### config.mk
export PLATFORM = ihp-sg13g2
export DESIGN_NAME = mant_mul_iter
export DESIGN_NICKNAME = d
export VERILOG_FILES = /design/src/rtl/mant_mul_iter.sv
export SDC_FILE = /design/constraint.sdc
export NUM_CORES = 1
export LEC_CHECK = 0
export ABC_AREA = 0
export BUFFER_PORTS_ARGS = -buffer_cell sg13g2_buf_2
export CORE_MARGIN = 20
export CORE_UTILIZATION = 30
export DETAILED_ROUTE_END_ITERATION = 10
export GPL_TIMING_DRIVEN = 0
export SETUP_SLACK_MARGIN = 0.4
export SLEW_MARGIN = 40
export SYNTH_ARGS = -nofsm -noshare
export SYNTH_HDL_FRONTEND = slang
export SYNTH_SLANG_ARGS = --single-unit
### constraint.sdc
create_clock -name i_clk -period 3.15 [get_ports i_clk]
set_clock_uncertainty 0.1 [all_clocks]
set_input_delay 0.1575 -clock i_clk [delete_from_list [all_inputs] [get_ports i_clk]]
set_output_delay 0.1575 -clock i_clk [all_outputs]
set_load 0.1 [all_outputs]
### src/rtl/mant_mul_iter.sv
// Iterative shift-and-add mantissa multiplier: one CLA add of the multiplicand into
// the accumulator's upper half per multiplier bit, full product over valid/ready.

module CLA_adder_top #(
    parameter int WIDTH = 24,
    parameter int FANIN = 4
) (
    input  logic [WIDTH-1:0] a,
    input  logic [WIDTH-1:0] b,
    input  logic             c_in,
    output logic [WIDTH-1:0] sum,
    output logic             c_out
);
    localparam int NG = (WIDTH + FANIN - 1) / FANIN;

    logic [WIDTH-1:0] g;
    logic [WIDTH-1:0] p;
    logic [WIDTH:0]   c;

    assign g = a & b;
    assign p = a ^ b;

    // Every carry inside a group is a flat function of the group carry-in and the
    // group's generate/propagate terms; groups chain on their last carry.
    always_comb begin
        logic gen;
        logic prop;
        logic cg;
        c    = '0;
        c[0] = c_in;
        for (int grp = 0; grp < NG; grp++) begin
            cg = c[grp*FANIN];
            for (int k = 0; k < FANIN; k++) begin
                if (grp*FANIN + k < WIDTH) begin
                    gen  = 1'b0;
                    prop = 1'b1;
                    for (int j = k; j >= 0; j--) begin
                        gen  = gen | (prop & g[grp*FANIN + j]);
                        prop = prop & p[grp*FANIN + j];
                    end
                    c[grp*FANIN + k + 1] = gen | (prop & cg);
                end
            end
        end
    end

    assign sum   = p ^ c[WIDTH-1:0];
    assign c_out = c[WIDTH];
endmodule

module mant_mul_iter #(
    parameter int WIDTH = 24,
    parameter int FANIN = 4
) (
    input  logic               i_clk,
    input  logic               i_rst_n,
    input  logic               i_valid,
    output logic               o_ready,
    input  logic [WIDTH-1:0]   i_a,
    input  logic [WIDTH-1:0]   i_b,
    output logic               o_valid,
    input  logic               i_ready,
    output logic [2*WIDTH-1:0] o_product,
    output logic               o_busy
);
    localparam int CNT_W = $clog2(WIDTH) + 1;

    typedef enum logic [1:0] {
        IDLE = 2'd0,
        RUN  = 2'd1,
        DONE = 2'd2
    } state_t;

    state_t             state;
    state_t             state_nxt;
    logic [WIDTH-1:0]   acc_hi;
    logic [WIDTH-1:0]   acc_lo;
    logic [WIDTH-1:0]   mcand;
    logic [CNT_W-1:0]   count;
    logic [2*WIDTH-1:0] product_q;

    logic               accept;
    logic               zero_op;
    logic               last_step;
    logic [WIDTH-1:0]   addend;
    logic [WIDTH-1:0]   cla_sum;
    logic               cla_cout;
    logic [2*WIDTH-1:0] acc_shifted;

    assign accept    = i_valid && (state == IDLE);
    assign zero_op   = (i_a == '0) || (i_b == '0);
    assign last_step = (state == RUN) && (count == CNT_W'(WIDTH - 1));
    assign addend    = acc_lo[0] ? mcand : '0;

    CLA_adder_top #(
        .WIDTH (WIDTH),
        .FANIN (FANIN)
    ) u_cla (
        .a     (acc_hi),
        .b     (addend),
        .c_in  (1'b0),
        .sum   (cla_sum),
        .c_out (cla_cout)
    );

    // acc_hi + mcand never exceeds 2^(WIDTH+1)-2, so carry-out plus sum is exact
    // and the right shift keeps the carry as the new MSB.
    assign acc_shifted = {cla_cout, cla_sum, acc_lo[WIDTH-1:1]};

    always_ff @(posedge i_clk or negedge i_rst_n) begin
        if (!i_rst_n) begin
            state <= IDLE;
        end else begin
            state <= state_nxt;
        end
    end

    always_comb begin
        state_nxt = state;
        o_ready   = 1'b0;
        o_valid   = 1'b0;
        o_busy    = 1'b0;
        case (state)
            IDLE: begin
                o_ready = 1'b1;
                if (accept) begin
                    state_nxt = zero_op ? DONE : RUN;
                end
            end
            RUN: begin
                o_busy = 1'b1;
                if (last_step) begin
                    state_nxt = DONE;
                end
            end
            DONE: begin
                o_valid = 1'b1;
                if (i_ready) begin
                    state_nxt = IDLE;
                end
            end
            default: state_nxt = IDLE;
        endcase
    end

    always_ff @(posedge i_clk or negedge i_rst_n) begin
        if (!i_rst_n) begin
            acc_hi    <= '0;
            acc_lo    <= '0;
            mcand     <= '0;
            count     <= '0;
            product_q <= '0;
        end else if (accept) begin
            if (zero_op) begin
                product_q <= '0;
            end else begin
                mcand  <= i_a;
                acc_hi <= '0;
                acc_lo <= i_b;
                count  <= '0;
            end
        end else if (state == RUN) begin
            acc_hi <= acc_shifted[2*WIDTH-1:WIDTH];
            acc_lo <= acc_shifted[WIDTH-1:0];
            if (last_step) begin
                product_q <= acc_shifted;
            end else begin
                count <= count + 1'b1;
            end
        end
    end

    assign o_product = product_q;
endmodule

* Yosys cells after proc, flatten, opt, wreduce, memory -nomap -nowiden *
Index checks and enable logic that the tools add are counted.

word-level totals
  flip-flop bits (word level) = 128
  bits of input ports = 52
  word-level logic and storage cells = 201

operators by class
  add/subtract/negate cells = 1
  eq/ne operators = 9
  multiplexer cells = 23
  bitwise gates (word level) = 149
  reduce and logical (&&, ||, !) cells = 13

operator list
  operator                                               number
  two-way mux 48 bit                                     4
  two-way mux 24 bit                                     7
  AND 1 bit                                              89
  bitwise OR 1 bit                                       56
  zero test 24 bit                                       2
  bitwise XOR 24 bit                                     2
  AND 24 bit                                             1
  two-way mux 6 bit                                      4
  inequality test 2 bit, second input constant           5
  AND reduction 3 bit                                    3
  two-way mux 2 bit                                      4
  adder 6 x 1 -> 6 bit, second input constant            1
  equality test 6 x 5 -> 1 bit, second input constant    1
  one-hot mux 2 bit (3 select lines)                     1
  AND reduction 2 bit                                    2
  nonzero test 2 bit                                     2
  two-way mux 1 bit                                      3
  equality test 2 x 1 -> 1 bit, second input constant    1
  equality test 2 bit, second input constant             1
  logical AND 1 bit                                      2
  zero test 2 bit                                        1
  inequality test 2 x 1 -> 1 bit, second input constant  1
  logical OR 1 bit                                       1
  NOT 1 bit                                              1

* Longest topological paths before layout *
Gate-level depths: netlist of run 1.

  depth after elaboration = 20
  gate-level depth with buffers = 15

* By module *
Synthesis of run 1 repeated with hierarchy kept, for this count alone.

second synthesis, totals
  cells, all modules = 786
  area total of the unflattened synthesis = 12,564.4 um2

by module, submodules not included
  module         instances  cells each  area each (um2)  sequential area each (um2)
  mant_mul_iter  1          590         10,505.2         6,270.6
  CLA_adder_top  1          196         2,059.2          0.0

* Least setup slack after synthesis of run 1 *
No wires, ideal clock.

  path type = reg2reg
  from = register state[0]
  to = register mcand[9]
  setup time = 0.119 ns
  arrival time = 1.747 ns
  data required time = 2.931 ns
  setup slack = 1.184 ns
  cell stages (with the launch flop) = 8
  period minus slack after synthesis = 1.966 ns
  path through = dfrbpq_1 > nor2_1 > and2_1 > buf_2 > nand2_1 > buf_1 > buf_1 > mux2_1

between the ends
  cells in the longest elaborated chain, start to end = 3

ends and longest elaborated chain
  what                           line  text
  from (decl)                    74    state_t state;
  from (signal assigned)         114   state <= state_nxt;
  zero test 2 bit                90    assign accept = i_valid && (state == IDLE);
  logical AND 1 bit              90
  AND reduction 2 bit (no line)  --
  to (signal assigned)           157   mcand <= i_a;
  to (decl)                      78    logic [WIDTH-1:0] mcand;

Every way passes these cells.
A chain may end at the register's enable or synchronous reset.

* Worst setup path in the final report of run 1 *
  from = register acc_lo[0]
  to = register acc_hi[22]

between the ends
  cells in the longest elaborated chain, start to end = 19
  elaborated cells between the ends (all ways) = 66
  classes of those cells = mux: 3; bitwise: 63

ends and longest elaborated chain
  what                                              line    text
  from (decl)                                       77      logic [WIDTH-1:0] acc_lo;
  from (signal assigned)                            159     acc_lo <= i_b;
  from (signal assigned)                            164     acc_lo <= acc_shifted[WIDTH-1:0];
  two-way mux 24 bit (*)                            93      assign addend = acc_lo[0] ? mcand : '0;
  bitwise XOR 24 bit or AND 24 bit (tied branches)  21, 20
  AND 1 bit (on tied branches)                      38, 39
  bitwise OR 1 bit, or another cell as far along    38      gen = gen | (prop & g[grp*FANIN + j]);
  bitwise OR 1 bit or AND 1 bit (tied branches)     38
  bitwise OR 1 bit                                  38
  AND 1 bit                                         41      c[grp*FANIN + k + 1] = gen | (prop & cg);
  bitwise OR 1 bit                                  41
  [3 not listed]                                    --
  bitwise OR 1 bit                                  41
  AND 1 bit                                         41
  bitwise OR 1 bit                                  41
  AND 1 bit                                         41
  bitwise OR 1 bit                                  41
  bitwise XOR 24 bit (*)                            47      assign sum = p ^ c[WIDTH-1:0];
  two-way mux 24 bit (*)                            162     end else if (state == RUN) begin
  two-way mux 24 bit (*)                            153     end else if (accept) begin
  to (signal assigned)                              163     acc_hi <= acc_shifted[2*WIDTH-1:WIDTH];
  to (decl)                                         76      logic [WIDTH-1:0] acc_hi;

Mark *: on every way between the ends. The rest lies on a longest branch, timed or not. The select of a mux whose other input is x is not followed.

==> flow_metrics.env, run 1 <==
export IMPL_vias=7131
export IMPL_drc=0
export IMPL_cp_num_buf_inv=11
export IMPL_dp_cells=1027
export IMPL_start_util_pct=30.7
export IMPL_stdcell_count=1126
export IMPL_timing_rr_end="acc_hi[22]$_DFFE_PN0P_"
export IMPL_drive_gt1_share_pct=17.8
export IMPL_p_leak_nw=1810
export IMPL_seqPwrFrac_pct=36.5
export IMPL_crit_top_cell="buf_1"
export IMPL_synth_area_per_cell_um2=15.8
export IMPL_path_max_fanout=8
export IMPL_drv_fanout=1
export IMPL_cts_tree="done"
export IMPL_ys_warn_count=1
export IMPL_synthDistinctLibCells=34
export IMPL_r2r_slack_ns=0.55
export IMPL_n_fill_cell=2729
export IMPL_drt_wirelength_per_cell_um=30.1
export IMPL_peakVddDrop_v=0.00535
export IMPL_clk_latency_ns=0.37
export IMPL_setup_tns_final_ns=0
export IMPL_final_cell_area_um2=17300
export IMPL_drv_cap=0
export IMPL_place_congestion=0.519
export IMPL_rsz0062_at_grt="yes"
export IMPL_clock_sinks=128
export IMPL_drtIter0Drc=293
export IMPL_final_cell_mix="130 x buf_2, 128 x dfrbpq_1, 106 x buf_1"
export IMPL_path_class="register to register"
export IMPL_area_delta_synth_final_pct=27.5
export IMPL_diodes=0
export IMPL_setup_viol=0
export IMPL_rows=55
export IMPL_critPathSlowestCell="buf_1"
export IMPL_status="complete, but fails checks"
export IMPL_dpl_cell_area_um2=15000
export IMPL_gr_total_overflow=0
export IMPL_synth_nets=912
export IMPL_p_sw_mw=3.42
export IMPL_taps=0
export IMPL_rr_worst_depth=14
export IMPL_max_stage_delay_ns=0.22
export IMPL_track_usage_pct=6.98
export IMPL_yosysSeqAreaShare_pct=46.1
export IMPL_clkPwrFrac_pct=22.0
export IMPL_hold_viol_final=0
export IMPL_grt_pass1_vias=7173
export IMPL_p_int_mw=6.20
export IMPL_worstMarginPinSlew_ns=0.350
export IMPL_path_cells="buf_4 -> buf_4 -> buf_1 -> buf_1 -> buf_2 -> buf_1 -> buf_2 -> buf_1 -> buf_1 -> buf_1 -> buf_1 -> a221oi_1 -> o21ai_1 -> nand4_1"
export IMPL_timing_slew_headroom_pct=86.0
export IMPL_antenna_found_initial=0
export IMPL_hold_class="input port to async pin"
export IMPL_violations="max-fanout violations"
export IMPL_finalCriticalPeriod_ns=2.60
export IMPL_synth_cells=860
export IMPL_power_frac_comb_pct=41.5
export IMPL_end_kind="register"
export IMPL_multi_input_area_um2=6300
export IMPL_io_pins=103
export IMPL_critPathLaunch="acc_lo[0]$_DFFE_PN0P_"
export IMPL_final_nets=1180
export IMPL_die_h_um=253
export IMPL_wl_um=33900
export IMPL_cp_start_kind="register"
export IMPL_synth_seq_cells=128
export IMPL_cts_setup_buffers=0
export IMPL_period_share_pct=82.4
export IMPL_max_freq_ghz=0.385
export IMPL_cp_top_family="buffers and inverters"
export IMPL_switching_share_pct=35.5
export IMPL_cp_arrival_ns=2.72
export IMPL_port_buffer_count=102
export IMPL_seqCellArea_um2=6270
export IMPL_die_w_um=253
export IMPL_clk_transition_reported_paths_ns=0.03
export IMPL_cp_data_required_time_ns=3.28
export IMPL_h_tree_depth=5
export IMPL_cts_made_buffers=49
export IMPL_coreArea_um2=44200
export IMPL_synth_top_cell_area_share_pct=46.1
export IMPL_synth_area_um2=13600
export IMPL_clk_path_buf_depth=3
export IMPL_power_density_nw_per_um2=555
export IMPL_firstDrtPassIters=5
export IMPL_dieArea_um2=63900
export IMPL_cts_root_buf="buf_8"
export IMPL_layout_commonest_cell="buf_2"
export IMPL_r2r_start="acc_lo[0]$_DFFE_PN0P_"
export IMPL_dp_hpwl_um=26400
export IMPL_grt_max_degree=17
export IMPL_drv_slew=0
export IMPL_vias_per_cell=6.33
export IMPL_yosys_top_cells_area="dfrbpq_1 46%, mux2_1 6.4%, o21ai_1 5.5%"
export IMPL_ant_nets=0
export IMPL_grt_pass1_wl_um=51400
export IMPL_synth_top_area_cell="dfrbpq_1"
power groups by stage:
stage | Sequential, mW | Clock (mW) | Combinational [mW]
4_1_cts | 3.51 | 2.13 | 3.99
5_1_grt | 3.57 | 2.21 | 4.34
3_3_place_gp | 3.52 | 0 | 3.76
6_report | 3.51 | 2.12 | 3.99
2_1_floorplan | 4.17 | 0 | 2.29
3_5_place_dp | 3.52 | 0 | 3.92
metal layers:
metal	vias to the layer above	global-route usage [%]	routed length, µm
Metal1	3610	-	-
Metal2	3299	17.1	17300
Metal3	217	11.2	15100
Metal4	5	0.345	1420
Metal5	-	0	24
worst register-to-register path: cells and delay by family (launching register included):
family,cells,stage delay (ns)
and+or+nand+nor,1,0.14
AOI/OAI and AO/OA,2,0.25
buffers and inverters,11,1.80
DFF,1,0.17
cell families (layout without fill, tap and decap cells):
group	count (synthesis)	after routing	synth area share (%)
AO/OA/AOI/OAI	192	192	14.1
XOR/XNOR	42	42	4.49
buffers and inverters	124	390	7.70
flip-flops	128	128	46.1
multiplexers	48	48	6.41
AND/OR/NAND/NOR	326	326	21.2
Yosys cell counts:
master and number:
a21o_1 12, a21oi_1 54, a221oi_1 14, a22oi_1 29, and2_1 47, and3_1 11, and4_1 5, buf_1 43
buf_16 2, buf_2 26, buf_4 11, buf_8 1, dfrbpq_1 128, inv_1 40, inv_2 1, mux2_1 48
nand2_1 92, nand2_2 1, nand2b_1 9, nand3_1 32, nand3b_1 1, nand4_1 12, nor2_1 51, nor2_2 1
nor2b_1 3, nor3_1 19, nor3_2 2, nor4_1 26, o21ai_1 83, or2_1 8, or3_1 4, or4_1 2
xnor2_1 29, xor2_1 13
how the worst max path moves through the flow:
stage | cells after the start | slack, ns | end
final | 14 | 0.55 | acc_hi[22]$_DFFE_PN0P_
after global routing | 14 | 0.38 | acc_hi[22]$_DFFE_PN0P_
after CTS | 14 | 0.41 | acc_hi[22]$_DFFE_PN0P_
after detailed placement | 15 | 0.46 | o_product[39]$_DFFE_PN0P_
after global placement | 10 | 0.64 | mcand[21]$_DFFE_PN0P_
after floorplan | 7 | 1.18 | mcand[9]$_DFFE_PN0P_
timing repair:
item / in CTS / in global routing
resized for setup: 0 / 4
hold buffers: 50 / 0
endpoints found under the setup margin: 0 / 25
endpoints found under the hold margin: 49 / 0
flip-flops by register name, summed over array words and instances (netlist names):
signal / cells
state: 2
acc_hi: 24
mcand: 24
count: 6
acc_lo: 24
o_product: 48
stage by stage:
stage          power (mW)  setup slack (ns)  hold slack (ns)  util (%)
6_report             9.62             0.554            0.105      39.2
5_1_grt              10.1             0.382            0.119      39.2
4_1_cts              9.62             0.413            0.102      39.2
3_5_place_dp         7.45             0.458            0.176      33.9
3_3_place_gp         7.28             0.640            0.171      32.8
2_1_floorplan        6.46              1.18            0.155         -
cell type report:
type	instances	share of cell area, %
Clock buffer	49	8.68
Buffer	83	4.74
Sequential cell	128	36.2
Inverter	41	1.30
Multi-Input combinational cell	608	36.3
Timing Repair Buffer	217	12.8
No activity file was read; power rests on OpenSTA's default activity.
==> run 2: changes to the inputs <==
==> constraint.sdc (replaced) <==
create_clock -name i_clk -period 2.5 [get_ports i_clk]
set_clock_uncertainty 0.1 [all_clocks]
set_input_delay 0.125 -clock i_clk [delete_from_list [all_inputs] [get_ports i_clk]]
set_output_delay 0.125 -clock i_clk [all_outputs]
set_load 0.1 [all_outputs]
==> flow_metrics.env, run 2 (synthesis gave the netlist of run 1 again) <==
export IMPL_cts_tree="done"
export IMPL_dieArea_um2=63900
export IMPL_place_congestion=0.519
export IMPL_io_pins=103
export IMPL_die_w_um=253
export IMPL_track_usage_pct=7.09
export IMPL_grt_max_degree=17
export IMPL_cp_start_kind="register"
export IMPL_drtIter0Drc=381
export IMPL_cts_root_buf="buf_8"
export IMPL_grt_pass1_vias=7280
export IMPL_drt_wirelength_per_cell_um=29.9
export IMPL_cp_arrival_ns=2.30
export IMPL_p_int_mw=8.08
export IMPL_path_class="register to register"
export IMPL_start_util_pct=30.7
export IMPL_dp_hpwl_um=26400
export IMPL_status="complete, but fails checks"
export IMPL_rr_worst_depth=15
export IMPL_cp_top_family="simple AND/OR/NAND/NOR gates"
export IMPL_max_stage_delay_ns=0.19
export IMPL_hold_viol_final=0
export IMPL_path_cells="buf_2 -> buf_4 -> a21oi_1 -> nor4_2 -> nand3_1 -> or2_1 -> buf_8 -> a221oi_1 -> or2_1 -> buf_4 -> or4_1 -> nand4_1 -> buf_4 -> mux2_1 -> a21o_1"
export IMPL_r2r_slack_ns=0.36
export IMPL_coreArea_um2=44200
export IMPL_drv_slew=0
export IMPL_clkPwrFrac_pct=21.4
export IMPL_timing_rr_end="o_product[44]$_DFFE_PN0P_"
export IMPL_layout_commonest_cell="buf_2"
export IMPL_cts_made_buffers=49
export IMPL_grt_pass1_wl_um=52000
export IMPL_taps=0
export IMPL_end_kind="register"
export IMPL_clk_transition_reported_paths_ns=0.02
export IMPL_critPathSlowestCell="a221oi_1"
export IMPL_drc=0
export IMPL_p_leak_nw=1780
export IMPL_vias=7370
export IMPL_crit_top_cell="buf_4"
export IMPL_final_cell_area_um2=17900
export IMPL_area_delta_synth_final_pct=31.7
export IMPL_vias_per_cell=6.33
export IMPL_n_fill_cell=2701
export IMPL_port_buffer_count=102
export IMPL_dpl_cell_area_um2=15000
export IMPL_cp_num_buf_inv=5
export IMPL_final_nets=1218
export IMPL_ant_nets=0
export IMPL_total_power_mw=12.5
export IMPL_path_max_fanout=8
export IMPL_antenna_found_initial=0
export IMPL_hold_class="input port to async pin"
export IMPL_p_sw_mw=4.44
export IMPL_switching_share_pct=35.5
export IMPL_gr_total_overflow=0
export IMPL_seqPwrFrac_pct=35.4
export IMPL_critical_path_cell_count=15
export IMPL_cp_data_required_time_ns=2.66
export IMPL_final_cell_mix="143 x buf_2, 124 x dfrbpq_1, 117 x buf_1"
export IMPL_h_tree_depth=5
export IMPL_peakVddDrop_v=0.0144
export IMPL_diodes=0
export IMPL_period_share_pct=85.7
export IMPL_clk_latency_ns=0.37
export IMPL_die_h_um=253
export IMPL_violations="max-fanout violations"
export IMPL_rsz0062_at_grt="yes"
export IMPL_power_density_nw_per_um2=699
export IMPL_max_freq_ghz=0.467
export IMPL_rows=55
export IMPL_power_frac_comb_pct=43.2
export IMPL_drv_fanout=1
export IMPL_drive_gt1_share_pct=20.9
export IMPL_finalCriticalPeriod_ns=2.14
export IMPL_clk_path_buf_depth=3
export IMPL_drv_cap=0
export IMPL_largest_reg_flops=48
export IMPL_timing_slew_headroom_pct=84.9
export IMPL_worstMarginPinSlew_ns=0.379
export IMPL_r2r_start="acc_hi[6]$_DFFE_PN0P_"
export IMPL_wl_um=34800
export IMPL_firstDrtPassIters=5
export IMPL_clock_sinks=128
export IMPL_setup_viol=0
-- run 2: cell types whose count changed in the layout (fill, tap and decap cells not counted), sizes merged --
cell,change
buf,+38
-- run 2: how the worst max path moves through the flow --
stage,slack [ns],endpoint,startpoint
after global placement,0.02,mcand[21]$_DFFE_PN0P_,i_a[7]
final,0.36,o_product[44]$_DFFE_PN0P_,acc_hi[6]$_DFFE_PN0P_
after floorplan,0.53,mcand[9]$_DFFE_PN0P_,state[0]$_DFFE_PN0P_
after detailed placement,-0.19,o_product[39]$_DFFE_PN0P_,acc_lo[0]$_DFFE_PN0P_
after global routing,0.20,acc_hi[20]$_DFFE_PN0P_,acc_hi[6]$_DFFE_PN0P_
after CTS,0.39,acc_hi[22]$_DFFE_PN0P_,acc_hi[16]$_DFFE_PN0P_
-- run 2: routing by layer --
layer / wire, µm / vias to the layer above / part of all wire (%) / GRT usage (%)
Metal1: - / 3691 / - / -
Metal2: 17700 / 3410 / 51 / 17.2
Metal3: 15200 / 265 / 44 / 11.3
Metal4: 1830 / 4 / 5.3 / 0.541
Metal5: 63 / - / 0.18 / 0
-- run 2: repair_timing --
item | 4_1_cts | 5_1_grt
resized for setup | 29 | 32
setup endpoints to repair | 70 | 47
pin swaps | 19 | 25
hold endpoints to repair | 49 | 0
setup buffers | 18 | 20
hold buffers | 50 | 0
-- run 2: final cells by class --
type / instances / area [µm²] / share of cell area (%)
buffer: 83 / 869 / 4.86
clock buffer: 49 / 1500 / 8.40
inverter: 41 / 227 / 1.27
multi-input combinational: 608 / 6380 / 35.6
sequential: 128 / 6280 / 35.1
timing repair buffer: 255 / 2640 / 14.8
-- run 2: per-stage QoR --
step | std cells | util, % | TNS (ns) | setup slack (ns) | hold WS, ns
6_report | 1164 | 40.5 | 0 | 0.357 | 0.0811
5_1_grt | 1164 | 40.5 | 0 | 0.197 | 0.0884
4_1_cts | 1144 | 39.7 | 0 | 0.393 | 0.0692
3_5_place_dp | 1027 | 33.9 | -3.70 | -0.192 | 0.176
3_3_place_gp | 962 | 32.8 | 0 | 0.0222 | 0.171
2_1_floorplan | 860 | - | 0 | 0.534 | 0.122
-- run 2: power by group through the flow --
stage          Clock [mW]  Sequential [mW]  Combinational, mW
3_5_place_dp            0             4.44               4.94
4_1_cts              2.68             4.43               5.16
5_1_grt              2.79             4.51               5.84
3_3_place_gp            0             4.43               4.74
6_report             2.67             4.43               5.41
2_1_floorplan           0             5.25               2.88
